## src/rtl/operand_seq_pkg.sv

```systemverilog
// Shared types and helpers for the operand line sequencer.
package operand_seq_pkg;

  typedef enum logic [1:0] {IDLE, ISSUE, DRAIN, OUTPUT} seq_state_e;

  localparam int LINE_BITS   = 512;
  localparam int STATUS_BITS = 32;

  // Pair `index` ends up in the low 2*data_len bits: a below, b above.
  function automatic logic [LINE_BITS-1:0] pair_extract(input logic [LINE_BITS-1:0] line,
                                                        input int index,
                                                        input int data_len);
    return line >> (2 * index * data_len);
  endfunction

endpackage

```

## src/rtl/operand_seq_valid_pipe.sv

```systemverilog
// LATENCY-deep {valid, tag} shift register that tracks operands in flight
// through the arithmetic unit; reset and flush drop every pending entry.
module operand_seq_valid_pipe #(
  parameter int LATENCY = 2,
  parameter int TAG_W   = 3
) (
  input  logic             clk,
  input  logic             reset,
  input  logic             flush,
  input  logic             in_valid,
  input  logic [TAG_W-1:0] in_tag,
  output logic             head_valid,
  output logic [TAG_W-1:0] head_tag
);

  logic [LATENCY-1:0] vld_p;
  logic [TAG_W-1:0]   tag_p [LATENCY];

  always_ff @(posedge clk) begin
    if (reset || flush) begin
      vld_p <= '0;
    end else begin
      vld_p[0] <= in_valid;
      for (int i = 1; i < LATENCY; i++) vld_p[i] <= vld_p[i-1];
    end
  end

  // Tags are qualified by vld_p, so they carry no reset.
  always_ff @(posedge clk) begin
    tag_p[0] <= in_tag;
    for (int i = 1; i < LATENCY; i++) tag_p[i] <= tag_p[i-1];
  end

  assign head_valid = vld_p[LATENCY-1];
  assign head_tag   = tag_p[LATENCY-1];

endmodule

```

## src/rtl/operand_line_sequencer.sv

```systemverilog
// Streams the operand pairs of one cache line through a fixed-latency unit and
// packs the results into a line. Optional status word: OPERAND_SEQ_STATUS_EN.
module operand_line_sequencer
  import operand_seq_pkg::*;
#(
  parameter int DATA_LEN  = 32,
  parameter int NUM_PAIRS = 8,
  parameter int LATENCY   = 2
) (
  input  logic                 clk,
  input  logic                 reset,
  input  logic                 in_valid,
  output logic                 in_ready,
  input  logic [LINE_BITS-1:0] in_line,
  input  logic [7:0]           in_count,
  output logic                 op_valid,
  output logic [DATA_LEN-1:0]  op_a,
  output logic [DATA_LEN-1:0]  op_b,
  input  logic [DATA_LEN-1:0]  op_result,
  output logic                 out_valid,
  input  logic                 out_ready,
  output logic [LINE_BITS-1:0] out_line,
  output logic                 busy
);

  localparam int TAG_W  = (NUM_PAIRS > 1) ? $clog2(NUM_PAIRS) : 1;
  localparam int PAIR_W = 2 * DATA_LEN;
  localparam logic [7:0] MAX_N = 8'(NUM_PAIRS);
`ifdef OPERAND_SEQ_STATUS_EN
  localparam int OFS = STATUS_BITS;
`else
  localparam int OFS = 0;
`endif

  seq_state_e           state;
  logic [LINE_BITS-1:0] line_reg;
  logic [LINE_BITS-1:0] results;
  logic [7:0]           n;
  logic [7:0]           n_next;
  logic [7:0]           n_m1;
  logic [7:0]           idx;
  logic [TAG_W-1:0]     op_tag;
  logic [PAIR_W-1:0]    pair;
  logic                 head_valid;
  logic [TAG_W-1:0]     head_tag;
  int                   slot_lo;
`ifdef OPERAND_SEQ_STATUS_EN
  logic [15:0]          line_seq;
`endif

  assign in_ready = (state == IDLE) && !reset;
  assign busy     = (state != IDLE);
  assign out_line = results;
  assign n_next   = (in_count > MAX_N) ? MAX_N : in_count;
  assign n_m1     = n - 8'd1;

  // Pair 0 comes straight off in_line so op_valid rises the cycle after accept.
  always_comb begin
    pair    = '0;
    slot_lo = int'(head_tag) * DATA_LEN + OFS;
    if (state == IDLE) pair = PAIR_W'(pair_extract(in_line, 0, DATA_LEN));
    else               pair = PAIR_W'(pair_extract(line_reg, int'(idx), DATA_LEN));
  end

  operand_seq_valid_pipe #(
    .LATENCY (LATENCY),
    .TAG_W   (TAG_W)
  ) u_valid_pipe (
    .clk        (clk),
    .reset      (reset),
    .flush      (in_valid && in_ready),
    .in_valid   (op_valid),
    .in_tag     (op_tag),
    .head_valid (head_valid),
    .head_tag   (head_tag)
  );

  always_ff @(posedge clk) begin
    if (reset) begin
      state     <= IDLE;
      op_valid  <= 1'b0;
      op_a      <= '0;
      op_b      <= '0;
      out_valid <= 1'b0;
      results   <= '0;
`ifdef OPERAND_SEQ_STATUS_EN
      line_seq  <= 16'd0;
`endif
    end else begin
      if (head_valid) results[slot_lo +: DATA_LEN] <= op_result;
      case (state)
        IDLE: begin
          if (in_valid) begin
            line_reg <= in_line;
            n        <= n_next;
            results  <= '0;
`ifdef OPERAND_SEQ_STATUS_EN
            results[STATUS_BITS-1:0] <= {line_seq, 8'h00, n_next};
`endif
            if (n_next == 8'd0) begin
              out_valid <= 1'b1;
              state     <= OUTPUT;
            end else begin
              op_valid <= 1'b1;
              op_a     <= pair[DATA_LEN-1:0];
              op_b     <= pair[PAIR_W-1:DATA_LEN];
              op_tag   <= '0;
              idx      <= 8'd1;
              state    <= (n_next == 8'd1) ? DRAIN : ISSUE;
            end
          end
        end
        ISSUE: begin
          op_valid <= 1'b1;
          op_a     <= pair[DATA_LEN-1:0];
          op_b     <= pair[PAIR_W-1:DATA_LEN];
          op_tag   <= idx[TAG_W-1:0];
          idx      <= idx + 8'd1;
          if (idx == n_m1) state <= DRAIN;
        end
        DRAIN: begin
          op_valid <= 1'b0;
          // Tags retire in order, so the last tag at the head is the final write.
          if (head_valid && head_tag == n_m1[TAG_W-1:0]) begin
            out_valid <= 1'b1;
            state     <= OUTPUT;
          end
        end
        OUTPUT: begin
          if (out_ready) begin
            out_valid <= 1'b0;
            state     <= IDLE;
`ifdef OPERAND_SEQ_STATUS_EN
            line_seq  <= line_seq + 16'd1;
`endif
          end
        end
        default: state <= IDLE;
      endcase
    end
  end

endmodule

```

## config.mk

```make
export PLATFORM = asap7
export DESIGN_NAME = operand_line_sequencer
export DESIGN_NICKNAME = d
export VERILOG_FILES = /design/src/rtl/operand_seq_pkg.sv /design/src/rtl/operand_seq_valid_pipe.sv /design/src/rtl/operand_line_sequencer.sv
export SDC_FILE = /design/constraint.sdc
export NUM_CORES = 1
export LEC_CHECK = 0
export BUFFER_PORTS_ARGS = -buffer_cell BUFx2_ASAP7_75t_R
export CORE_AREA = 2 2 37.1 40.8
export CORNER = BC
export CTS_CLUSTER_SIZE = 28
export DETAILED_ROUTE_END_ITERATION = 6
export DIE_AREA = 0 0 39.1 42.8
export PLACE_DENSITY_LB_ADDON = 0.12
export SYNTH_ARGS = -nofsm -noshare
export SYNTH_HDL_FRONTEND = slang
export SYNTH_SLANG_ARGS = --single-unit
```

## constraint.sdc

```tcl
# times in ps, capacitances in fF
create_clock -name clk -period 300 [get_ports clk]
set_input_delay 15 -clock clk [delete_from_list [all_inputs] [get_ports clk]]
set_output_delay 15 -clock clk [all_outputs]
set_load 1 [all_outputs]
```

==> results of run 1 <==
-- synthesized netlist by cell type (2+ instances only) --
master	instances	area (sq um)
BUFx12f	6	1.57
NOR2x1	757	66.2
OR4x1	11	1.12
AND2x2	26	2.27
OAI22x1	5	0.729
OR5x1	3	0.350
AO33x2	109	15.9
NAND2x1	821	71.8
XOR2x2	2	0.321
OR2x2	2	0.175
AO32x1	20	2.33
OAI21x1	5	0.583
AO22x1	3	0.394
BUFx2	337	24.6
AO21x1	583	51.0
AND4x1	3	0.306
AND3x1	3	0.262
OR3x1	14	1.22
BUFx6f	8	1.17
OA21x2	92	9.39
OA211x2	323	37.7
OA31x2	2	0.437
DFFHQNx1	1115	325
XNOR2x2	7	1.12
INVx1	627	27.4
-- metal layers --
metal  wire, um  GRT usage (%)  share of wire (%)  vias up
M2         7590           31.6                 32    31900
M7           10              0              0.042        -
M5          970           2.84                4.1       50
M6           44              0               0.19        8
M3        10600           25.5                 45     6376
M4         4460           7.93                 19     1027
M1            -              -                  -    23000
-- final cells by class --
type,instances,area (sq um)
fill,5943,402
multi-input combinational,2799,265
inverter,628,27.6
sequential,1115,325
clock inverter,15,2.23
clock buffer,87,23.8
timing repair buffer,3988,296
tap,358,10.4
-- stage by stage --
stage	utilization (%)	area [sq um]	total power [mW]	cells
after floorplan	-	645	11.9	4895
after global placement	53.5	724	12.8	6137
after detailed placement	53.5	724	12.8	6137
after CTS	62.2	841	17.8	7490
after global routing	70.3	951	19.1	8990
final	70.3	951	18.8	8990
-- final timing paths --
path,start,endpoint,slack (ps),depth (start not counted)
worst max-delay path,idx[0],op_b[0],8,6
worst min-delay path,in_line[205],line_reg[205],-21,5
worst max register to register,idx[0],op_b[0],8,6
worst min register to register,u_valid_pipe.tag_p[0][2],u_valid_pipe.tag_p[0][5],29,1
-- power by group through the flow --
stage | clock [mW] | sequential [mW] | combinational, mW
2_1_floorplan | 0 | 7.93 | 4.02
5_1_grt | 4.50 | 7.94 | 6.65
3_3_place_gp | 0 | 8.06 | 4.72
4_1_cts | 4.36 | 7.87 | 5.62
3_5_place_dp | 0 | 8.05 | 4.74
6_report | 4.37 | 7.91 | 6.48
-- worst reg2reg max path: cells and delay by family, from the launching register on --
kind / cells / stage delay (ps)
compound gates: 3 / 134
buf+inv: 2 / 48
flops: 1 / 68
simple gates: 1 / 36
-- cells by family after synthesis --
kind of cell / after synthesis / synth area share (%)
compound gates: 1146 / 18.4
flops: 1115 / 50.4
buf+inv: 981 / 8.53
simple gates: 1644 / 22.4
xor+xnor: 9 / 0.224
-- repair_timing --
item / in CTS / in global routing
hold buffers: 1251 / 1500
setup buffers: 0 / 0
endpoints found under the hold margin: 859 / 859
==> impl_metrics.csv, run 1 <==
group,metric,value,unit
run_status,status,"finished with violations",
run_status,violations,"hold timing",
cells_and_area,antenna_cells,0,
drt,totalWireLength,23700,um
power,p_leak,584,nW
timing,fin_crit_sh,97.3,%
timing,layout_setup_ws,8.21,ps
yosys,synth_ff_type,"DFFHQNx1",
timing,finalHoldViolations,184,
power,power_frac_clock,23.3,%
timing,grt_setup_unrepaired,"no",
drt,ant_nets,0,
yosys,synth.avg_cell_area,0.132,sq um
die,die_w,39.1,um
critical_path,cpMaxStageDelayCell,"DFFHQNx1",
clocking,clock_latency,85,ps
cells_and_area,final_common_cell,"BUFx2",
placement,dp_slack,24.4,ps
timing,setup_viol,0,
clocking,cts-resized-gates,0,
placement,io_buffer_count,1135,
global_routing,grt_pass1_vias,46900,
global_routing,grt.total_usage,13.8,%
cells_and_area,nets,9143,
die,ioPinCount,1136,
drt,drc_errors,0,
timing,setup_tns,0,ps
yosys,synth_nets,5451,
clocking,numCtsBuffers,55,
placement,hpwl,14500,um
power,p_sw_share,31.4,%
critical_path,crit_family,"compound AO/OA/AOI/OAI gates",
placement,place_congestion,0.587,
drt,drtIter0Drc,1616,
critical_path,cp.arrival,369,ps
drt,dr.pass1.iters,6,
power,combPwrFrac,34.5,%
yosys,synthArstFlopShare,0,%
yosys,yosys_register_bits,1115,
clocking,cts_tree,"done",
yosys,syn_inst,4895,
critical_path,cp-start-kind,"flip-flop",
power,powerDensity,19700,mW/mm^2
timing,finalMaxSlewViolations,0,
clocking,clock_sinks,1115,
clocking,clkTransAtPathRegs,17,ps
drt,wire_per_inst,2.64,um
yosys,yosysUniqueCellTypes,36,
power,p_switching,5.89,mW
die,core_area,0.00135,sq mm
timing,skew,10.2,ps
critical_path,crit_path_max_incr_delay,68,ps
global_routing,grt_max_degree,122,
die,start_util,47.7,%
timing,maxSlewHeadroom,35.7,%
global_routing,grt_pass1_wl,28900,um
worst_hold_path,min_path_type,"primary input to flip-flop",
timing,final.min_clock_period,292,ps
die,die_h,42.8,um
critical_path,cp_max_fo,38,
drt,vias,62400,
flow_run,cap_violations,0,
timing,fmax,3430,MHz
yosys,synth_area,645,sq um
power,p_int,12.9,mW
yosys,yosysSeqAreaShare,50.4,%
clocking,cts_buffer_depth,3,
cells_and_area,most-common-layout-cells,"BUFx2, DFFHQNx1, NAND2x1",
critical_path,cp-end-kind,"flip-flop",
power,seq_power_share,42.2,%
die,die_area,0.00167,sq mm
cells_and_area,synthToLayoutAreaGrowth,47.4,%
critical_path,required,377,ps
timing,whs,-20.8,ps
global_routing,overflow,0,
critical_path,crit_chain,"INVx1, AND2x2, BUFx6f, AO33x2, OA21x2, OA211x2",
clocking,cts_root_buf,"BUFx8",
timing,tightest_slew,206,ps
critical_path,setup.worst_path.class,"flip-flop to flip-flop",
power,ir_worst_vdd,9.35,mV
clocking,htree_levels,2,
cells_and_area,drive_above_1_share,54.1,%
yosys,ys.warnings.count,1,
die,fp-row-count,143,
drt,viasPerCell,6.94,
critical_path,path_buf_inv,2,
Power figures use the tool's default switching activity.
==> run 2, diff against run 1 <==
Settings changed: ABC_AREA set to 1, CORE_AREA 2 2 37.1 40.8 to 2 2 37.2 41, DIE_AREA 0 0 39.1 42.8 to 0 0 39.2 43.
==> run 2 against run 1 <==
Net effect: the run ends with hold timing, setup timing unresolved; clock-buffer cell count is 4 higher; clock power is 4.8% lower; synthesized area up 0.80%; sequential power rose by 19%; non-clock buffer count increased by 45; via count is 1.9% higher; largest power group is now combinational cells; highest routed layer unchanged.
==> impl_metrics.csv, run 2 <==
group,metric,value,unit
flow_run,cap_violations,0,
cells_and_area,antenna_cells,0,
cells_and_area,most-common-layout-cells,"BUFx2, DFFHQNx1, AO21x1",
clocking,cts_tree,"done",
clocking,htree_levels,2,
die,ioPinCount,1136,
yosys,yosysSeqAreaShare,50.0,%
die,die_area,0.00169,sq mm
cells_and_area,synthToLayoutAreaGrowth,47.1,%
critical_path,required,380,ps
timing,skew,11.2,ps
yosys,yosys_register_bits,1115,
global_routing,grt_pass1_wl,30400,um
yosys,synth_ff_type,"DFFHQNx1",
placement,place_area,728,sq um
timing,fin_crit_sh,106,%
clocking,clkTransAtPathRegs,15,ps
timing,whs,-17.8,ps
timing,finalMaxSlewViolations,0,
critical_path,setup.worst_path.class,"flip-flop to flip-flop",
yosys,ys.warnings.count,1,
global_routing,overflow,0,
placement,io_buffer_count,1135,
yosys,synthTopCellsByArea,"DFFHQNx1, AO21x1, NOR2x1",
timing,fmax,3150,MHz
global_routing,grt_pass1_vias,47300,
clocking,clock_latency,88,ps
drt,totalWireLength,25300,um
yosys,synth.avg_cell_area,0.131,sq um
cells_and_area,final_common_cell,"BUFx2",
clocking,clock_sinks,1115,
clocking,cts_root_buf,"BUFx8",
die,die_w,39.2,um
die,fp-row-count,143,
drt,vias,63600,
placement,place_congestion,0.618,
clocking,cts_buffer_depth,3,
yosys,synth.most_common_cell,"DFFHQNx1",
critical_path,cp-start-kind,"flip-flop",
global_routing,grt.total_usage,14.7,%
power,p_leak,586,nW
yosys,yosysUniqueCellTypes,29,
yosys,synthAdderAreaFrac,0,%
cells_and_area,final_area,956,sq um
critical_path,cp-end-kind,"flip-flop",
yosys,syn_inst,4977,
run_status,status,"finished with violations",
yosys,yosysTopAreaCell,"DFFHQNx1",
timing,finalHoldViolations,106,
critical_path,cp.arrival,397,ps
power,ir_worst_vdd,12.6,mV
drt,dr.pass1.iters,5,
drt,m2_length,7710,um
yosys,synth_comb_area_leader,"compound AO/OA/AOI/OAI gates",
timing,final.min_clock_period,317,ps
yosys,synth_top_area_share,50.0,%
critical_path,crit_path_max_incr_delay,74,ps
drt,drtIter0Drc,1483,
yosys,synth_area,650,sq um
die,die_h,43,um
worst_hold_path,min_path_type,"primary input to flip-flop",
cells_and_area,nets,9259,
run_status,violations,"hold timing, setup timing",
timing,tightest_slew,230,ps
power,powerDensity,25900,mW/mm^2
critical_path,cp_max_fo,121,
die,core_area,0.00136,sq mm
timing,setup_tns,-351,ps
drt,ant_nets,0,
yosys,synth-xor-area-share,0.148,%
die,start_util,48.0,%
placement,hpwl,15900,um
timing,grt_setup_unrepaired,"no",
yosys,synth_nets,5533,
yosys,synth.top_cells.by_count,"DFFHQNx1, AO21x1, INVx1",
yosys,synthArstFlopShare,0,%
global_routing,grt_max_degree,128,
timing,setup_viol,45,
critical_path,crit_chain,"BUFx3, AND3x1, NOR2x2, BUFx24, OA211x2, BUFx2",
drt,route.m3.wl,11600,um
yosys,synth-simple-area-share,17.1,%
cells_and_area,final_util,70.6,%
critical_path,cpMaxStageDelayCell,"OA211x2",
timing,layout_setup_ws,-17.3,ps
clocking,numCtsBuffers,56,
drt,m4_length,4610,um
drt,wire_per_inst,2.78,um
drt,viasPerCell,6.99,
drt,drc_errors,0,
timing,maxSlewHeadroom,28.2,%
yosys,synth_compound_area_share,23.4,%
cells_and_area,drive_above_1_share,55.9,%
-- run 2: logic make-up (layout without fill, tap and decap cells) --
logic type	count (synthesis)	count (layout)
flip-flops	1115	1115
XOR/XNOR	6	6
buffers and inverters	1108	4877
AO/OA/AOI/OAI	1480	1480
AND/OR/NAND/NOR	1268	1268
-- run 2: per-layer routing --
metal / global-route usage, % / part of all wire (%) / vias to the layer above
M3: 27.8 / 46 / 6266
M6: 0 / 0.071 / 2
M7: 0 / 0.047 / -
M2: 32.2 / 31 / 32900
M4: 8.52 / 18 / 990
M5: 3.92 / 5.3 / 34
M1: - / - / 23400
-- run 2: area by class of cell --
class,instances,area (sq um)
tap,358,10.4
clock inverter,10,1.18
clock buffer,91,22.5
inverter,743,32.6
multi-input combinational,2754,265
timing repair buffer,4033,299
fill,6117,399
sequential,1115,325
-- run 2: where the power goes --
part / switching, mW / total [mW] / leakage, nW / internal (mW)
Sequential: 1.09 / 9.45 / 179 / 8.36
Combinational: 5.43 / 11.1 / 384 / 5.69
Clock: 2.04 / 4.16 / 22.8 / 2.12
-- run 2: stage by stage --
step | cells | total power, mW | hold WS [ps] | setup WS, ps
finish | 9104 | 24.7 | -17.8 | -17.3
CTS | 7577 | 23.3 | -59.0 | 3.52
global route | 9104 | 25.2 | -26.4 | 0.635
global placement | 6210 | 17.9 | 28.4 | 38.0
floorplan | 4977 | 16.5 | 17.6 | 90.2
detailed placement | 6210 | 17.9 | 28.4 | 34.6
-- run 2: timing repair --
action | 4_1_cts | 5_1_grt
endpoints found under the setup margin | 1 | 1
setup buffers | 2 | 5
gates resized for setup | 4 | 2
gates cloned | 0 | 1
hold endpoints to repair | 848 | 802
hold buffers | 1264 | 1519
pin swaps | 1 | 1
-- run 2: worst paths after layout --
| path | startpoint | end | slack [ps] | cells past startpoint |
|---|---|---|---|---|
| worst max-delay path | state[1] | out_line[214] | -17 | 6 |
| worst min-delay path | in_line[77] | line_reg[77] | -18 | 5 |
| worst max register to register | state[1] | out_line[214] | -17 | 6 |
| worst min register to register | u_valid_pipe.tag_p[0][1] | u_valid_pipe.tag_p[0][4] | 29 | 1 |
-- run 2: worst max-delay path: cells and delay by family (launching register included) --
family	cells	cell delay, ps
AOI/OAI and AO/OA	1	74
buffers and inverters	3	73
DFF	1	46
and+or+nand+nor	2	51
